### config.mk
export PLATFORM = ihp-sg13g2
export DESIGN_NAME = lc3_mmio_ctrl
export DESIGN_NICKNAME = d
export VERILOG_FILES = /design/src/rtl/lc3_pkg.sv /design/src/rtl/lc3_disp_tx.sv /design/src/rtl/lc3_mmio_ctrl.sv
export SDC_FILE = /design/constraint.sdc
export NUM_CORES = 1
export LEC_CHECK = 0
export BUFFER_PORTS_ARGS = -buffer_cell sg13g2_buf_4
export CAP_MARGIN = 20
export CELL_PAD_IN_SITES_DETAIL_PLACEMENT = 1
export CELL_PAD_IN_SITES_GLOBAL_PLACEMENT = 1
export CORE_MARGIN = 35
export CORE_UTILIZATION = 35
export CTS_BUF_LIST = sg13g2_buf_2
export DETAILED_ROUTE_END_ITERATION = 10
export GPL_ROUTABILITY_DRIVEN = 0
export PLACE_DENSITY = 0.85
export SETUP_SLACK_MARGIN = 0.5
export SKIP_LAST_GASP = 1
export SLEW_MARGIN = 10
export SYNTH_ARGS = -nofsm -noshare
export SYNTH_HDL_FRONTEND = slang
export SYNTH_SLANG_ARGS = --single-unit
### constraint.sdc
create_clock -name clk -period 2.2 [get_ports clk]
set_clock_uncertainty 0.15 [all_clocks]
set_input_delay 0.44 -clock clk [delete_from_list [all_inputs] [get_ports clk]]
set_output_delay 0.44 -clock clk [all_outputs]
set_load 0.05 [all_outputs]
### src/rtl/lc3_pkg.sv
// Shared constants for the LC-3 memory-mapped I/O block: register addresses,
// status bit positions, interrupt priority/vectors and the display-state enum.
package lc3_pkg;

    localparam logic [15:0] ADDR_KBSR = 16'hFE00;
    localparam logic [15:0] ADDR_KBDR = 16'hFE02;
    localparam logic [15:0] ADDR_DSR  = 16'hFE04;
    localparam logic [15:0] ADDR_DDR  = 16'hFE06;

    localparam int RDY_BIT = 15;
    localparam int IE_BIT  = 14;

    localparam logic [2:0] INT_PRIO = 3'd4;
    localparam logic [7:0] VEC_KB   = 8'h80;
    localparam logic [7:0] VEC_DS   = 8'h81;

    typedef enum logic {
        DISP_IDLE = 1'b0,
        DISP_BUSY = 1'b1
    } disp_state_e;

    // Status register image: ready in bit 15, interrupt enable in bit 14.
    function automatic logic [15:0] status_word(input logic rdy, input logic ie);
        return {rdy, ie, 14'b0};
    endfunction

endpackage

### src/rtl/lc3_disp_tx.sv
// Display transmitter: holds one character in ddr and offers it until the
// display consumes it; writes arriving while a character is pending are dropped.
module lc3_disp_tx
    import lc3_pkg::*;
(
    input  logic       clk,
    input  logic       rst_n,
    input  logic       wr_i,
    input  logic [7:0] wdata_i,
    input  logic       disp_ready_i,
    output logic       ds_rdy_o,
    output logic       disp_valid_o,
    output logic [7:0] disp_data_o
);

    disp_state_e state_q, state_d;
    logic [7:0]  ddr_q, ddr_d;

    // State and character register.
    always_ff @(posedge clk or negedge rst_n) begin
        if (!rst_n) begin
            state_q <= DISP_IDLE;
            ddr_q   <= 8'h00;
        end else begin
            state_q <= state_d;
            ddr_q   <= ddr_d;
        end
    end

    // Next-state logic; ddr only loads on the IDLE->BUSY transition.
    always_comb begin
        state_d = state_q;
        ddr_d   = ddr_q;
        case (state_q)
            DISP_IDLE: begin
                if (wr_i) begin
                    ddr_d   = wdata_i;
                    state_d = DISP_BUSY;
                end else begin
                    state_d = DISP_IDLE;
                end
            end
            DISP_BUSY: begin
                if (disp_ready_i) begin
                    state_d = DISP_IDLE;
                end else begin
                    state_d = DISP_BUSY;
                end
            end
            default: begin
                state_d = DISP_IDLE;
            end
        endcase
    end

    assign ds_rdy_o     = (state_q == DISP_IDLE);
    assign disp_valid_o = (state_q == DISP_BUSY);
    assign disp_data_o  = ddr_q;

endmodule

### src/rtl/lc3_mmio_ctrl.sv
// LC-3 memory-mapped I/O controller: keyboard receive register, display
// transmit register and a registered interrupt request/priority/vector encoder.
module lc3_mmio_ctrl
    import lc3_pkg::*;
(
    input  logic        clk,
    input  logic        rst_n,
    input  logic [15:0] mmio_addr,
    input  logic [15:0] mmio_wdata,
    input  logic        mmio_load,
    input  logic        mmio_rd,
    output logic [15:0] mmio_rdata,
    input  logic        kb_valid,
    input  logic [7:0]  kb_data,
    output logic        kb_ready,
    output logic        disp_valid,
    output logic [7:0]  disp_data,
    input  logic        disp_ready,
    output logic        irq,
    output logic [2:0]  intp,
    output logic [7:0]  intv
);

    logic       kb_rdy_q, kb_rdy_d;
    logic       kb_ie_q, kb_ie_d;
    logic [7:0] kb_buf_q, kb_buf_d;
    logic       ds_ie_q, ds_ie_d;
    logic       irq_q, irq_d;
    logic [2:0] intp_q, intp_d;
    logic [7:0] intv_q, intv_d;

    logic       kb_accept_s, kbdr_rd_s, ddr_wr_s;
    logic       ds_rdy_s, kb_int_s, ds_int_s;
    logic       unused_wdata_s;

    assign kb_accept_s = kb_valid && !kb_rdy_q;
    assign kbdr_rd_s   = mmio_rd && (mmio_addr == ADDR_KBDR);
    assign ddr_wr_s    = mmio_load && (mmio_addr == ADDR_DDR);
    assign kb_int_s    = kb_rdy_q && kb_ie_q;
    assign ds_int_s    = ds_rdy_s && ds_ie_q;

    // Only the ie bit and the display character are ever taken from write data.
    assign unused_wdata_s = ^{mmio_wdata[15], mmio_wdata[13:8]};

    lc3_disp_tx u_disp_tx (
        .clk          (clk),
        .rst_n        (rst_n),
        .wr_i         (ddr_wr_s),
        .wdata_i      (mmio_wdata[7:0]),
        .disp_ready_i (disp_ready),
        .ds_rdy_o     (ds_rdy_s),
        .disp_valid_o (disp_valid),
        .disp_data_o  (disp_data)
    );

    // Keyboard and interrupt state registers.
    always_ff @(posedge clk or negedge rst_n) begin
        if (!rst_n) begin
            kb_rdy_q <= 1'b0;
            kb_ie_q  <= 1'b0;
            kb_buf_q <= 8'h00;
            ds_ie_q  <= 1'b0;
            irq_q    <= 1'b0;
            intp_q   <= 3'd0;
            intv_q   <= 8'h00;
        end else begin
            kb_rdy_q <= kb_rdy_d;
            kb_ie_q  <= kb_ie_d;
            kb_buf_q <= kb_buf_d;
            ds_ie_q  <= ds_ie_d;
            irq_q    <= irq_d;
            intp_q   <= intp_d;
            intv_q   <= intv_d;
        end
    end

    // Keyboard capture/clear and ie-bit writes. A capture can only happen
    // while kb_rdy is clear, so it never races a meaningful clear.
    always_comb begin
        kb_rdy_d = kb_rdy_q;
        kb_buf_d = kb_buf_q;
        kb_ie_d  = kb_ie_q;
        ds_ie_d  = ds_ie_q;
        if (kb_accept_s) begin
            kb_rdy_d = 1'b1;
            kb_buf_d = kb_data;
        end else if (kbdr_rd_s) begin
            kb_rdy_d = 1'b0;
        end else begin
            kb_rdy_d = kb_rdy_q;
        end
        if (mmio_load && (mmio_addr == ADDR_KBSR)) begin
            kb_ie_d = mmio_wdata[IE_BIT];
        end else begin
            kb_ie_d = kb_ie_q;
        end
        if (mmio_load && (mmio_addr == ADDR_DSR)) begin
            ds_ie_d = mmio_wdata[IE_BIT];
        end else begin
            ds_ie_d = ds_ie_q;
        end
    end

    // Interrupt encoder, keyboard has precedence over display.
    always_comb begin
        irq_d  = 1'b0;
        intp_d = 3'd0;
        intv_d = 8'h00;
        if (kb_int_s) begin
            irq_d  = 1'b1;
            intp_d = INT_PRIO;
            intv_d = VEC_KB;
        end else if (ds_int_s) begin
            irq_d  = 1'b1;
            intp_d = INT_PRIO;
            intv_d = VEC_DS;
        end else begin
            irq_d  = 1'b0;
            intp_d = 3'd0;
            intv_d = 8'h00;
        end
    end

    // Zero-latency read mux.
    always_comb begin
        mmio_rdata = 16'h0000;
        case (mmio_addr)
            ADDR_KBSR: mmio_rdata = status_word(kb_rdy_q, kb_ie_q);
            ADDR_KBDR: mmio_rdata = {8'h00, kb_buf_q};
            ADDR_DSR:  mmio_rdata = status_word(ds_rdy_s, ds_ie_q);
            ADDR_DDR:  mmio_rdata = {8'h00, disp_data};
            default:   mmio_rdata = 16'h0000;
        endcase
    end

    assign kb_ready = !kb_rdy_q;
    assign irq      = irq_q;
    assign intp     = intp_q;
    assign intv     = intv_q;

endmodule

# Word level (Yosys, flattened, before mapping)
# Cells that the tools add are included.
classes:
  n_addsub: 0
  mul: 0
  n_div: 0
  magnitude_cmp: 0
  n_eq_ne: 4
  n_shift: 0
  mux: 12
  bitwise_logic: 1
  n_reduce_logical: 10
op_table:
  columns: ["operator", "n"]
  rows:
  - ["16-bit == test (second input constant)", 4]
  - ["16-bit case mux with 4 select lines", 1]
  - ["8-bit 2-to-1 mux", 2]
  - ["1-bit logical AND", 7]
  - ["1-bit 2-to-1 mux", 6]
  - ["3-bit 2-to-1 mux", 2]
  - ["1-bit case mux with 2 select lines", 1]
  - ["2-bit AND reduction", 1]
  - ["2-bit nonzero test", 1]
  - ["1-bit logical NOT", 1]
  - ["1-bit NOT", 1]
word_totals:
  regBits: 32
  latch_bits: 0
  ramBits: 0
  mem_bits_ro: 0
  out_inout_bits: 38
  memories: 0

# Depth between registers and ports, before layout
# Gate-level depths: netlist of run 1.
logic_depth:
  word_depth: 4
  ltp_mapped: 5

# By module
# Synthesis of run 1 repeated with hierarchy kept, for this count alone.
hier_totals:
  hier_cells: 128
  hier_area_um2: 2092.0
modules_own_cells:
  columns: ["module", "instances", "cells_each", "area_each_um2", "seq_area_each_um2"]
  rows:
  - ["lc3_mmio_ctrl", 1, 106, 1447.9, 636.9]
  - ["lc3_disp_tx", 1, 22, 644.1, 440.9]

# Worst setup path before layout of run 1
# No wires, ideal clock.
synth_path:
  path_kind: "in2out"
  from: "in mmio_addr[8]"
  to: "out mmio_rdata[0]"
  arrival_ns: 1.501
  t_required_ns: 1.610
  setup_slack_ns: 0.109
  stages: 5
  path_buffers: 1
  cell_sequence: "nand2b_2 nor4_2 nand3_1 buf_4 o21ai_1"
synth_via:
  elab_chain_len: 2
  elab_cells_between_ends: 5
  classes_between: "eq/ne (4); mux (1)"
synth_lines:
  columns: ["element", "line_no", "rtl"]
  rows:
  - ["start: declaration", "lc3_mmio_ctrl.sv:8", "input logic [15:0] mmio_addr,"]
  - ["16-bit == test", "lc3_mmio_ctrl.sv:127", "case (mmio_addr)"]
  - ["16-bit case mux with 4 select lines *", "lc3_mmio_ctrl.sv:127", null]
  - ["end: declaration", "lc3_mmio_ctrl.sv:12", "output logic [15:0] mmio_rdata,"]
# Mark *: on every way between the ends. The rest lies on a longest branch, timed or not.

# Final worst setup path of run 1
layout_path:
  from: "in mmio_addr[3]"
  to: "out mmio_rdata[3]"
# Same word-level chain as after synthesis.

==> out/results.ini, run 1 <==
[sta]
rsz0062_at_grt = yes
slew_headroom = 0.9035
period_share = 0.8971
drv_slew = 0
fin_crit_ns = 1.974
setup_tns_ns = 0
drv_fanout = 0
finalHoldViolCount = 0
tightest_slew_ns = 0.2420
fmax_mhz = 506.7
setup_viol = 0

[logic_synthesis]
syn_area_per_cell_sq_um = 16.23
yosysWarnings = 1
syn-cell-area_sq_mm = 0.002126
synthTopCellsByArea = dfrbpq_1 (51%), mux2_1 (8.5%), o21ai_1 (8.1%)
ys_ff_latch = 22
synth-main-ff-cell = dfrbpq_1
yosys.cell_types.count = 20
syn_inst = 131
ys_seq_area_frac = 0.5068
yosysMostFrequentCell = dfrbpq_1
ys_top_cells_by_count = dfrbpq_1 (22), buf_1 (19), o21ai_1 (19)
synth_top_area_share = 0.5068
yosysTopAreaCell = dfrbpq_1

[hold_path]
hold_start = kb_buf_q[2]$_DFFE_PN0P_
holdPathEnd = kb_buf_q[2]$_DFFE_PN0P_
hold_depth = 2
hold_path_class = flip-flop to flip-flop

[pwr]
pwr-share-seq = 0.703
p_total_mw = 0.7914
power_density_mw_per_mm2 = 244.8
internal_power_mw = 0.6479
ir_worst_vdd_uv = 2490
pwr-share-clk = 0.171
p_leak_nw = 150.8
p_switching_mw = 0.1434
swShare = 0.1811
pwr-share-comb = 0.126

[clocking]
cts_tree = done
insertion_delay_ns = 0.21
cts_root_buf = buf_2
holdBufCountCts = 0
htree_num_levels = 2
path_clk_slew_ns = 0.06
cts_num_sinks = 22
cts_buffers = 5
cts_buffer_depth = 2

[floorplanning]
n_tap_cell = 0
num_rows = 19
io_pins = 84
dieWidth_microns = 147.9
start_util = 0.3808
die_area_sq_mm = 0.02189
dieHeight_microns = 147.9
core_area_sq_mm = 0.005585

[cells_and_area]
antenna_cells = 0
area_growth_pct = 52.05
fin_util = 0.5789
fillers = 385
final_layout_size_suffix_gt1_frac = 0.3714
final_nets = 256

[worst_setup_path]
critPathMaxStageDelay_ns = 0.18
start_kind = input pin
criticalPathCategory = input pin to output pin
cp_slowest_cell = nor4_2
cp_top_family = buffers and inverters
cpMostUsedCell = buf_4
cp.required_ns = 1.61
endpoint_kind = output pin
crit_fanout = 8
r2r_cells = 5
reg2reg_slack_ns = 0.99
worst_r2r_endpoint = u_disp_tx.disp_data_o[5]$_DFFE_PN0P_
worst-path-buf-inv = 4
worstPathCellList = buf_8, nand2b_2, nor4_2, buf_2, nand3_1, buf_4, o21ai_1, buf_4
arrival_ns = 1.38
r2r_start = u_disp_tx.disp_valid_o$_DFF_PN0_

[routing]
wire_per_inst_microns = 33.59
postRouteAntennaNets = 0
vias = 1096
vias_per_cell = 5.219
wirelength_microns = 7054
drtIter0Drc = 18
dr.pass1.iters = 4
drcViolationCount = 0

[grt]
overflow = 0
grt_max_degree = 9
grt_usage = 0.04287
grt_pass1_wl_microns = 9900
grt_pass1_vias = 1236
antenna_found_initial = 0

[place]
hpwl_microns = 6152
io_buffer_count = 62

[run_status]
outcome = finished clean

[flow_run]
drv_cap = 0

-- power by group through the flow --
stage | registers (mW) | clock network (mW) | logic, mW
detailed placement | 0.566 | 0 | 0.0921
CTS | 0.556 | 0.136 | 0.0964
floorplan | 0.566 | 0 | 0.0479
global placement | 0.566 | 0 | 0.0896
finish | 0.556 | 0.135 | 0.100
global route | 0.556 | 0.151 | 0.108
-- logic make-up (layout without fill, tap and decap cells) --
kind of cell,after synthesis,in the layout,share of synthesized area
other,1,14,0.003413
buffers and inverters,33,99,0.1092
muxes,10,10,0.08532
DFF,22,22,0.5068
AOI/OAI and AO/OA,21,21,0.08959
and+or+nand+nor,44,44,0.2056
-- worst register-to-register path, stage delays in order, from the launching register on --
cell	delay (ns)
dfrbpq_1	0.21
inv_1	0.07
and3_1	0.13
nand4_1	0.13
buf_1	0.21
mux2_1	0.17
-- placed cells by master (no fill, tap or decap), drive strengths merged --
cell type   n
buf        85
dfrbpq     22
o21ai      19
inv        14
tielo      14
nand4      12
nand2      11
mux2       10
nor2        5
nand3       3
nand2b      3
nor4        2
nor3        2
and2        2
a21oi       2
nor2b       2
or4         1
and3        1
-- sequential cells by signal, indices dropped and copies added (netlist names) --
| register | count |
|---|---|
| kb_rdy_q | 1 |
| intv | 2 |
| kb_buf_q | 8 |
| ds_ie_q | 1 |
| kb_ie_q | 1 |
| u_disp_tx.disp_data_o | 8 |
| u_disp_tx.disp_valid_o | 1 |
-- worst max-delay path by stage --
stage | start | to | slack [ns] | cells past startpoint
floorplan | mmio_addr[3] | mmio_rdata[0] | 0.12 | 5
global placement | mmio_addr[6] | mmio_rdata[1] | 0.20 | 7
detailed placement | mmio_addr[6] | mmio_rdata[3] | 0.14 | 7
CTS | mmio_addr[5] | mmio_rdata[3] | 0.25 | 7
global route | mmio_addr[3] | mmio_rdata[3] | 0.17 | 8
finish | mmio_addr[3] | mmio_rdata[3] | 0.23 | 8
-- through the flow --
step                setup WS (ns)  instances  instance area [sq um]  hold WS (ns)
finish                     0.2263        210                   3233        0.1696
global route               0.1662        210                   3233        0.1977
CTS                        0.2481        209                   3215        0.1719
floorplan                  0.1202        144                   2248        0.1219
global placement           0.2021        194                   3030        0.1440
detailed placement         0.1422        194                   3030        0.1485
-- repair_timing --
| action | CTS | global route |
|---|---|---|
| setup buffers | 8 | 1 |
| endpoints found under the setup margin | 10 | 10 |
| pin swaps | 7 | 4 |
| gates resized for setup | 10 | 2 |
-- routing by layer --
| layer | routed length (microns) | vias to the layer above | track usage |
|---|---|---|---|
| Metal1 | - | 593 | - |
| Metal2 | 3625 | 501 | 0.09509 |
| Metal3 | 3425 | 2 | 0.07786 |
| Metal4 | 3 | 0 | 0 |
| Metal5 | 0 | - | 0 |
-- area by class of cell --
class	count	area [sq um]	area share
clock buffers	5	45.36	0.01403
clock inverters	2	10.89	0.003367
inverters	12	65.32	0.02020
multi-input cells	75	820.1	0.2536
flip-flops and latches	22	1078	0.3333
tie cells	14	101.6	0.03143
repair buffers	80	1112	0.3440
(Power assumes the default switching activity.)
==> inputs of run 2 (changes only) <==
- PLACE_DENSITY: 0.85 -> unset
- PLACE_DENSITY_LB_ADDON: unset -> 0.12
==> run 2 against run 1 <==
Effect of this change:
- largest power group unchanged
- critical endpoint is now mmio_rdata[7]
- critical path type unchanged
- non-clock buffer count shrank 2
- sequential power is essentially flat
- first-iteration DRC count grew to 2.5 times the previous value
==> out/results.ini, run 2 (synthesized netlist as in run 1, its figures left out) <==
[grt]
grt_usage = 0.04197
grt_max_degree = 9
overflow = 0
grt_pass1_vias = 1254
antenna_found_initial = 0
grt_pass1_wl_microns = 9547

[floorplanning]
die_area_sq_mm = 0.02189
dieWidth_microns = 147.9
dieHeight_microns = 147.9
n_tap_cell = 0
start_util = 0.3808
num_rows = 19
io_pins = 84
core_area_sq_mm = 0.005585

[sta]
slew_headroom = 0.9053
fin_crit_ns = 1.972
tightest_slew_ns = 0.2374
rsz0062_at_grt = yes
drv_fanout = 0
setup_tns_ns = 0
setup_viol = 0
finalHoldViolCount = 0
period_share = 0.8966
drv_slew = 0
fmax_mhz = 507.0

[cells_and_area]
seqCellArea_sq_mm = 0.001078
final_nets = 254
multi_input_area_sq_um = 820.1
fin_util = 0.5741
final_cell_mix = buf_4 (60), dfrbpq_1 (22), o21ai_1 (19)
final_layout_size_suffix_gt1_frac = 0.3750
final_common_cell = buf_4
fillers = 386
antenna_cells = 0
area_growth_pct = 50.77

[worst_setup_path]
worst-path-buf-inv = 3
arrival_ns = 1.38
cp_top_family = simple AND/OR/NAND/NOR gates
cpMostUsedCell = buf_4
worstPathCellList = buf_8, or4_1, nor2_2, nand3_1, buf_4, o21ai_1, buf_4
crit_fanout = 8
cp.required_ns = 1.61
cp_slowest_cell = or4_1
criticalPathCategory = input pin to output pin
critPathMaxStageDelay_ns = 0.23
start_kind = input pin
endpoint_kind = output pin

[clocking]
path_clk_slew_ns = 0.06
cts_tree = done
cts_root_buf = buf_2
htree_num_levels = 2
cts_buffers = 5
cts_num_sinks = 22
insertion_delay_ns = 0.20
holdBufCountCts = 0
cts_buffer_depth = 2

[place]
hpwl_microns = 6006
io_buffer_count = 62

[pwr]
power_density_mw_per_mm2 = 246.2
ir_worst_vdd_uv = 4407
p_leak_nw = 153.9

[routing]
wirelength_microns = 6971
dr.pass1.iters = 4
vias_per_cell = 5.149
wire_per_inst_microns = 33.51
postRouteAntennaNets = 0
drtIter0Drc = 45
vias = 1071
drcViolationCount = 0

[hold_path]
hold_path_class = flip-flop to flip-flop

[run_status]
outcome = finished clean

[flow_run]
drv_cap = 0

run 2: cell types whose count changed in the layout (fill, tap and decap cells not counted):
cell | previous run | this run
buf_4 | 57 | 60
buf_1 | 14 | 12
buf_8 | 7 | 5
buf_2 | 7 | 6
run 2: layer usage:
layer	track usage	part of all wire	vias up	wire, microns
Metal5	0	0	-	0
Metal4	0	0.0019	0	13
Metal2	0.08984	0.50	480	3454
Metal1	-	-	587	-
Metal3	0.07882	0.50	4	3503
run 2: worst register-to-register path: stages (launching register included):
cell and delay, ns:
dfrbpq_1 0.21, inv_1 0.07, and3_1 0.13, nand4_1 0.16, buf_1 0.21, mux2_1 0.18
run 2: final timing paths:
check                                                 start                                   end  slack, ns  cells after the start
hold / removal                      kb_buf_q[0]$_DFFE_PN0P_               kb_buf_q[0]$_DFFE_PN0P_       0.17                      2
max in group asynchronous                             rst_n               kb_buf_q[0]$_DFFE_PN0P_       1.29                      2
setup / recovery                               mmio_addr[5]                         mmio_rdata[7]       0.23                      7
hold reg to reg                     kb_buf_q[0]$_DFFE_PN0P_               kb_buf_q[0]$_DFFE_PN0P_       0.17                      2
min in group asynchronous                             rst_n      u_disp_tx.disp_valid_o$_DFF_PN0_       0.30                      1
setup reg to reg           u_disp_tx.disp_valid_o$_DFF_PN0_  u_disp_tx.disp_data_o[6]$_DFFE_PN0P_       0.96                      5
run 2: layout make-up:
cell class              instances  share of cell area
multi-input cells              75              0.2558
inverters                      12             0.02037
clock buffers                   5             0.01415
flip-flops and latches         22              0.3362
repair buffers                 78              0.3384
clock inverters                 2            0.003396
tie cells                      14             0.03169
run 2: timing repair:
item | in CTS | in global routing
setup endpoints to repair | 10 | 10
pin swaps | 7 | 8
setup buffers | 3 | 4
gates resized for setup | 8 | 2
run 2: through the flow:
step                hold slack [ns]  setup slack [ns]  instances  cell area [sq um]  power [mW]
floorplan                    0.1219            0.1202        144               2248      0.6135
global placement             0.1432            0.1938        194               3030      0.6555
detailed placement           0.1475            0.1727        194               3030      0.6590
CTS                          0.1707            0.2365        204               3152      0.7890
global route                 0.2020            0.1667        208               3206      0.8133
finish                       0.1692            0.2275        208               3206      0.7894
run 2: report_power, final:
part | internal, mW | switching [mW]
Combinational | 0.0446 | 0.0539
Clock | 0.0482 | 0.0855
Sequential | 0.553 | 0.00366
Total | 0.646 | 0.143
==> inputs of run 3 (changes only) <==
- ABC_AREA: unset -> 1
==> run 3 against run 2 <==
Effect of this change:
- core utilization down 1.2 points
- clock power is 4% higher
- sequential power increased by 7.7%
- combinational power is 34% higher
- wire length is 5.7% higher
- final area increased by 4.4%
- flip-flop and latch count unchanged
- area after synthesis increased by 2.6%
- largest cell class unchanged
- highest routed layer unchanged
==> out/results.ini, run 3 <==
[run_status]
outcome = finished clean

[hold_path]
hold_depth = 2
holdPathEnd = kb_buf_q[6]$_DFFE_PN0P_
hold_start = kb_buf_q[6]$_DFFE_PN0P_
hold_path_class = flip-flop to flip-flop

[routing]
dr.pass1.iters = 4
wire_per_inst_microns = 31.23
postRouteAntennaNets = 0
drcViolationCount = 0
wirelength_microns = 7371
drtIter0Drc = 44
vias = 1173
vias_per_cell = 4.970

[cells_and_area]
final_common_cell = buf_4
antenna_cells = 0
area_growth_pct = 53.49
fin_util = 0.5625
final_layout_size_suffix_gt1_frac = 0.4237
final_nets = 282
fillers = 419
final_cell_mix = buf_4 (59), nand2_1 (26), dfrbpq_1 (22)

[worst_setup_path]
arrival_ns = 1.27
cp_slowest_cell = buf_4
worst_r2r_endpoint = kb_buf_q[4]$_DFFE_PN0P_
worst-path-buf-inv = 3
r2r_cells = 6
criticalPathCategory = input pin to output pin
critPathMaxStageDelay_ns = 0.16
worstPathCellList = buf_4, nand2_2, nor2_2, nand3_1, nor2b_2, buf_2, nand2_2, o21ai_1, buf_4
cp.required_ns = 1.61
r2r_start = kb_rdy_q$_DFFE_PN0P_
crit_fanout = 3
endpoint_kind = output pin
start_kind = input pin
reg2reg_slack_ns = 1.06
cp_top_family = simple AND/OR/NAND/NOR gates

[grt]
grt_usage = 0.04443
grt_max_degree = 9
grt_pass1_wl_microns = 10200
antenna_found_initial = 0
grt_pass1_vias = 1320
overflow = 0

[logic_synthesis]
synth_top_area_share = 0.4942
yosysWarnings = 1
ys_seq_area_frac = 0.4942
ys_top_cells_by_count = nand2_1 (37), dfrbpq_1 (22), buf_1 (17)
yosys.cell_types.count = 18
yosysMostFrequentCell = nand2_1
syn_inst = 157
syn_area_per_cell_sq_um = 13.89
syn-cell-area_sq_mm = 0.002181
yosysTopAreaCell = dfrbpq_1
synth-main-ff-cell = dfrbpq_1
ys_ff_latch = 22
synthTopCellsByArea = dfrbpq_1 (49%), nand2_1 (12%), nand3_1 (6.7%)

[sta]
period_share = 0.8461
rsz0062_at_grt = yes
slew_headroom = 0.9108
setup_tns_ns = 0
tightest_slew_ns = 0.2238
drv_fanout = 0
fin_crit_ns = 1.861
drv_slew = 0
fmax_mhz = 537.2
finalHoldViolCount = 0
setup_viol = 0

[floorplanning]
io_pins = 84
dieHeight_microns = 148.9
die_area_sq_mm = 0.02218
n_tap_cell = 0
num_rows = 20
start_util = 0.3665
core_area_sq_mm = 0.005951
dieWidth_microns = 148.9

[pwr]
p_total_mw = 0.8701
ir_worst_vdd_uv = 1221
p_switching_mw = 0.1722
power_density_mw_per_mm2 = 259.9
pwr-share-clk = 0.159
p_leak_nw = 165.1
internal_power_mw = 0.6977
pwr-share-comb = 0.151
pwr-share-seq = 0.689
swShare = 0.1980

[clocking]
insertion_delay_ns = 0.21
cts_buffers = 5
cts_buffer_depth = 2
cts_tree = done
htree_num_levels = 2
cts_num_sinks = 22
cts_root_buf = buf_2
path_clk_slew_ns = 0.06

[place]
io_buffer_count = 62
hpwl_microns = 6400

[flow_run]
drv_cap = 0

[run 3: cell types whose count changed in the layout (fill, tap and decap cells not counted), moves of 8 or more]
cell	previous run	this run
nand2_2	0	15
nor2_1	2	10
nand4_1	12	0
nand3_1	3	16
nand2_1	11	26
mux2_1	10	0
[run 3: worst min-delay path, stage by stage, from the launching register on]
cell      delay (ns)
dfrbpq_1        0.18
inv_1           0.04
a21oi_1         0.06
[run 3: worst max-delay path by stage]
stage / start / endpoint / slack [ns] / cells past startpoint
floorplan: mmio_addr[11] / mmio_rdata[0] / 0.37 / 6
global placement: mmio_addr[8] / mmio_rdata[2] / 0.22 / 10
detailed placement: mmio_addr[8] / mmio_rdata[3] / 0.20 / 10
CTS: mmio_addr[8] / mmio_rdata[1] / 0.35 / 10
global route: mmio_addr[8] / mmio_rdata[0] / 0.27 / 10
finish: mmio_addr[11] / mmio_rdata[1] / 0.34 / 9
[run 3: through the flow]
step / cell area [sq um] / hold WS (ns) / instances / setup WS, ns
after floorplan: 2310 / 0.1212 / 170 / 0.3744
after global placement: 3114 / 0.1308 / 221 / 0.2200
after detailed placement: 3114 / 0.1433 / 221 / 0.1968
after CTS: 3344 / 0.1616 / 236 / 0.3545
after global routing: 3348 / 0.1755 / 236 / 0.2723
final: 3348 / 0.1586 / 236 / 0.3385
[run 3: logic make-up after synthesis]
family	count (synthesis)	synth area share
AO/OA/AOI/OAI	20	0.08319
AND/OR/NAND/NOR	82	0.3145
flip-flops	22	0.4942
other	1	0.003328
buffers and inverters	32	0.1048
[run 3: layout make-up]
type	count	area [sq um]	share of cell area
Clock buffer	5	45.36	0.01355
Clock inverter	2	10.89	0.003252
Inverter	13	85.28	0.02547
Multi-Input combinational cell	102	925.3	0.2764
Sequential cell	22	1078	0.3219
Tie cell	14	101.6	0.03035
Timing Repair Buffer	78	1101	0.3290
[run 3: repair_timing]
action	in CTS	in global routing
gates cloned	0	0
hold buffers	0	0
pin swaps	7	0
setup endpoints to repair	10	10
resized for setup	16	1
setup buffers	8	0
[run 3: power groups by stage]
stage               combinational, mW  clock [mW]  sequential, mW
global route                    0.143       0.153           0.601
CTS                             0.130       0.140           0.600
global placement                0.117           0           0.609
floorplan                      0.0693           0           0.608
detailed placement              0.125           0           0.610
finish                          0.132       0.139           0.600
[run 3: metal layers]
metal / wire [microns] / vias to the layer above / GRT usage
Metal1: - / 642 / -
Metal2: 3929 / 526 / 0.1068
Metal3: 3425 / 5 / 0.07423
Metal4: 15 / 0 / 0
Metal5: 0 / - / 0
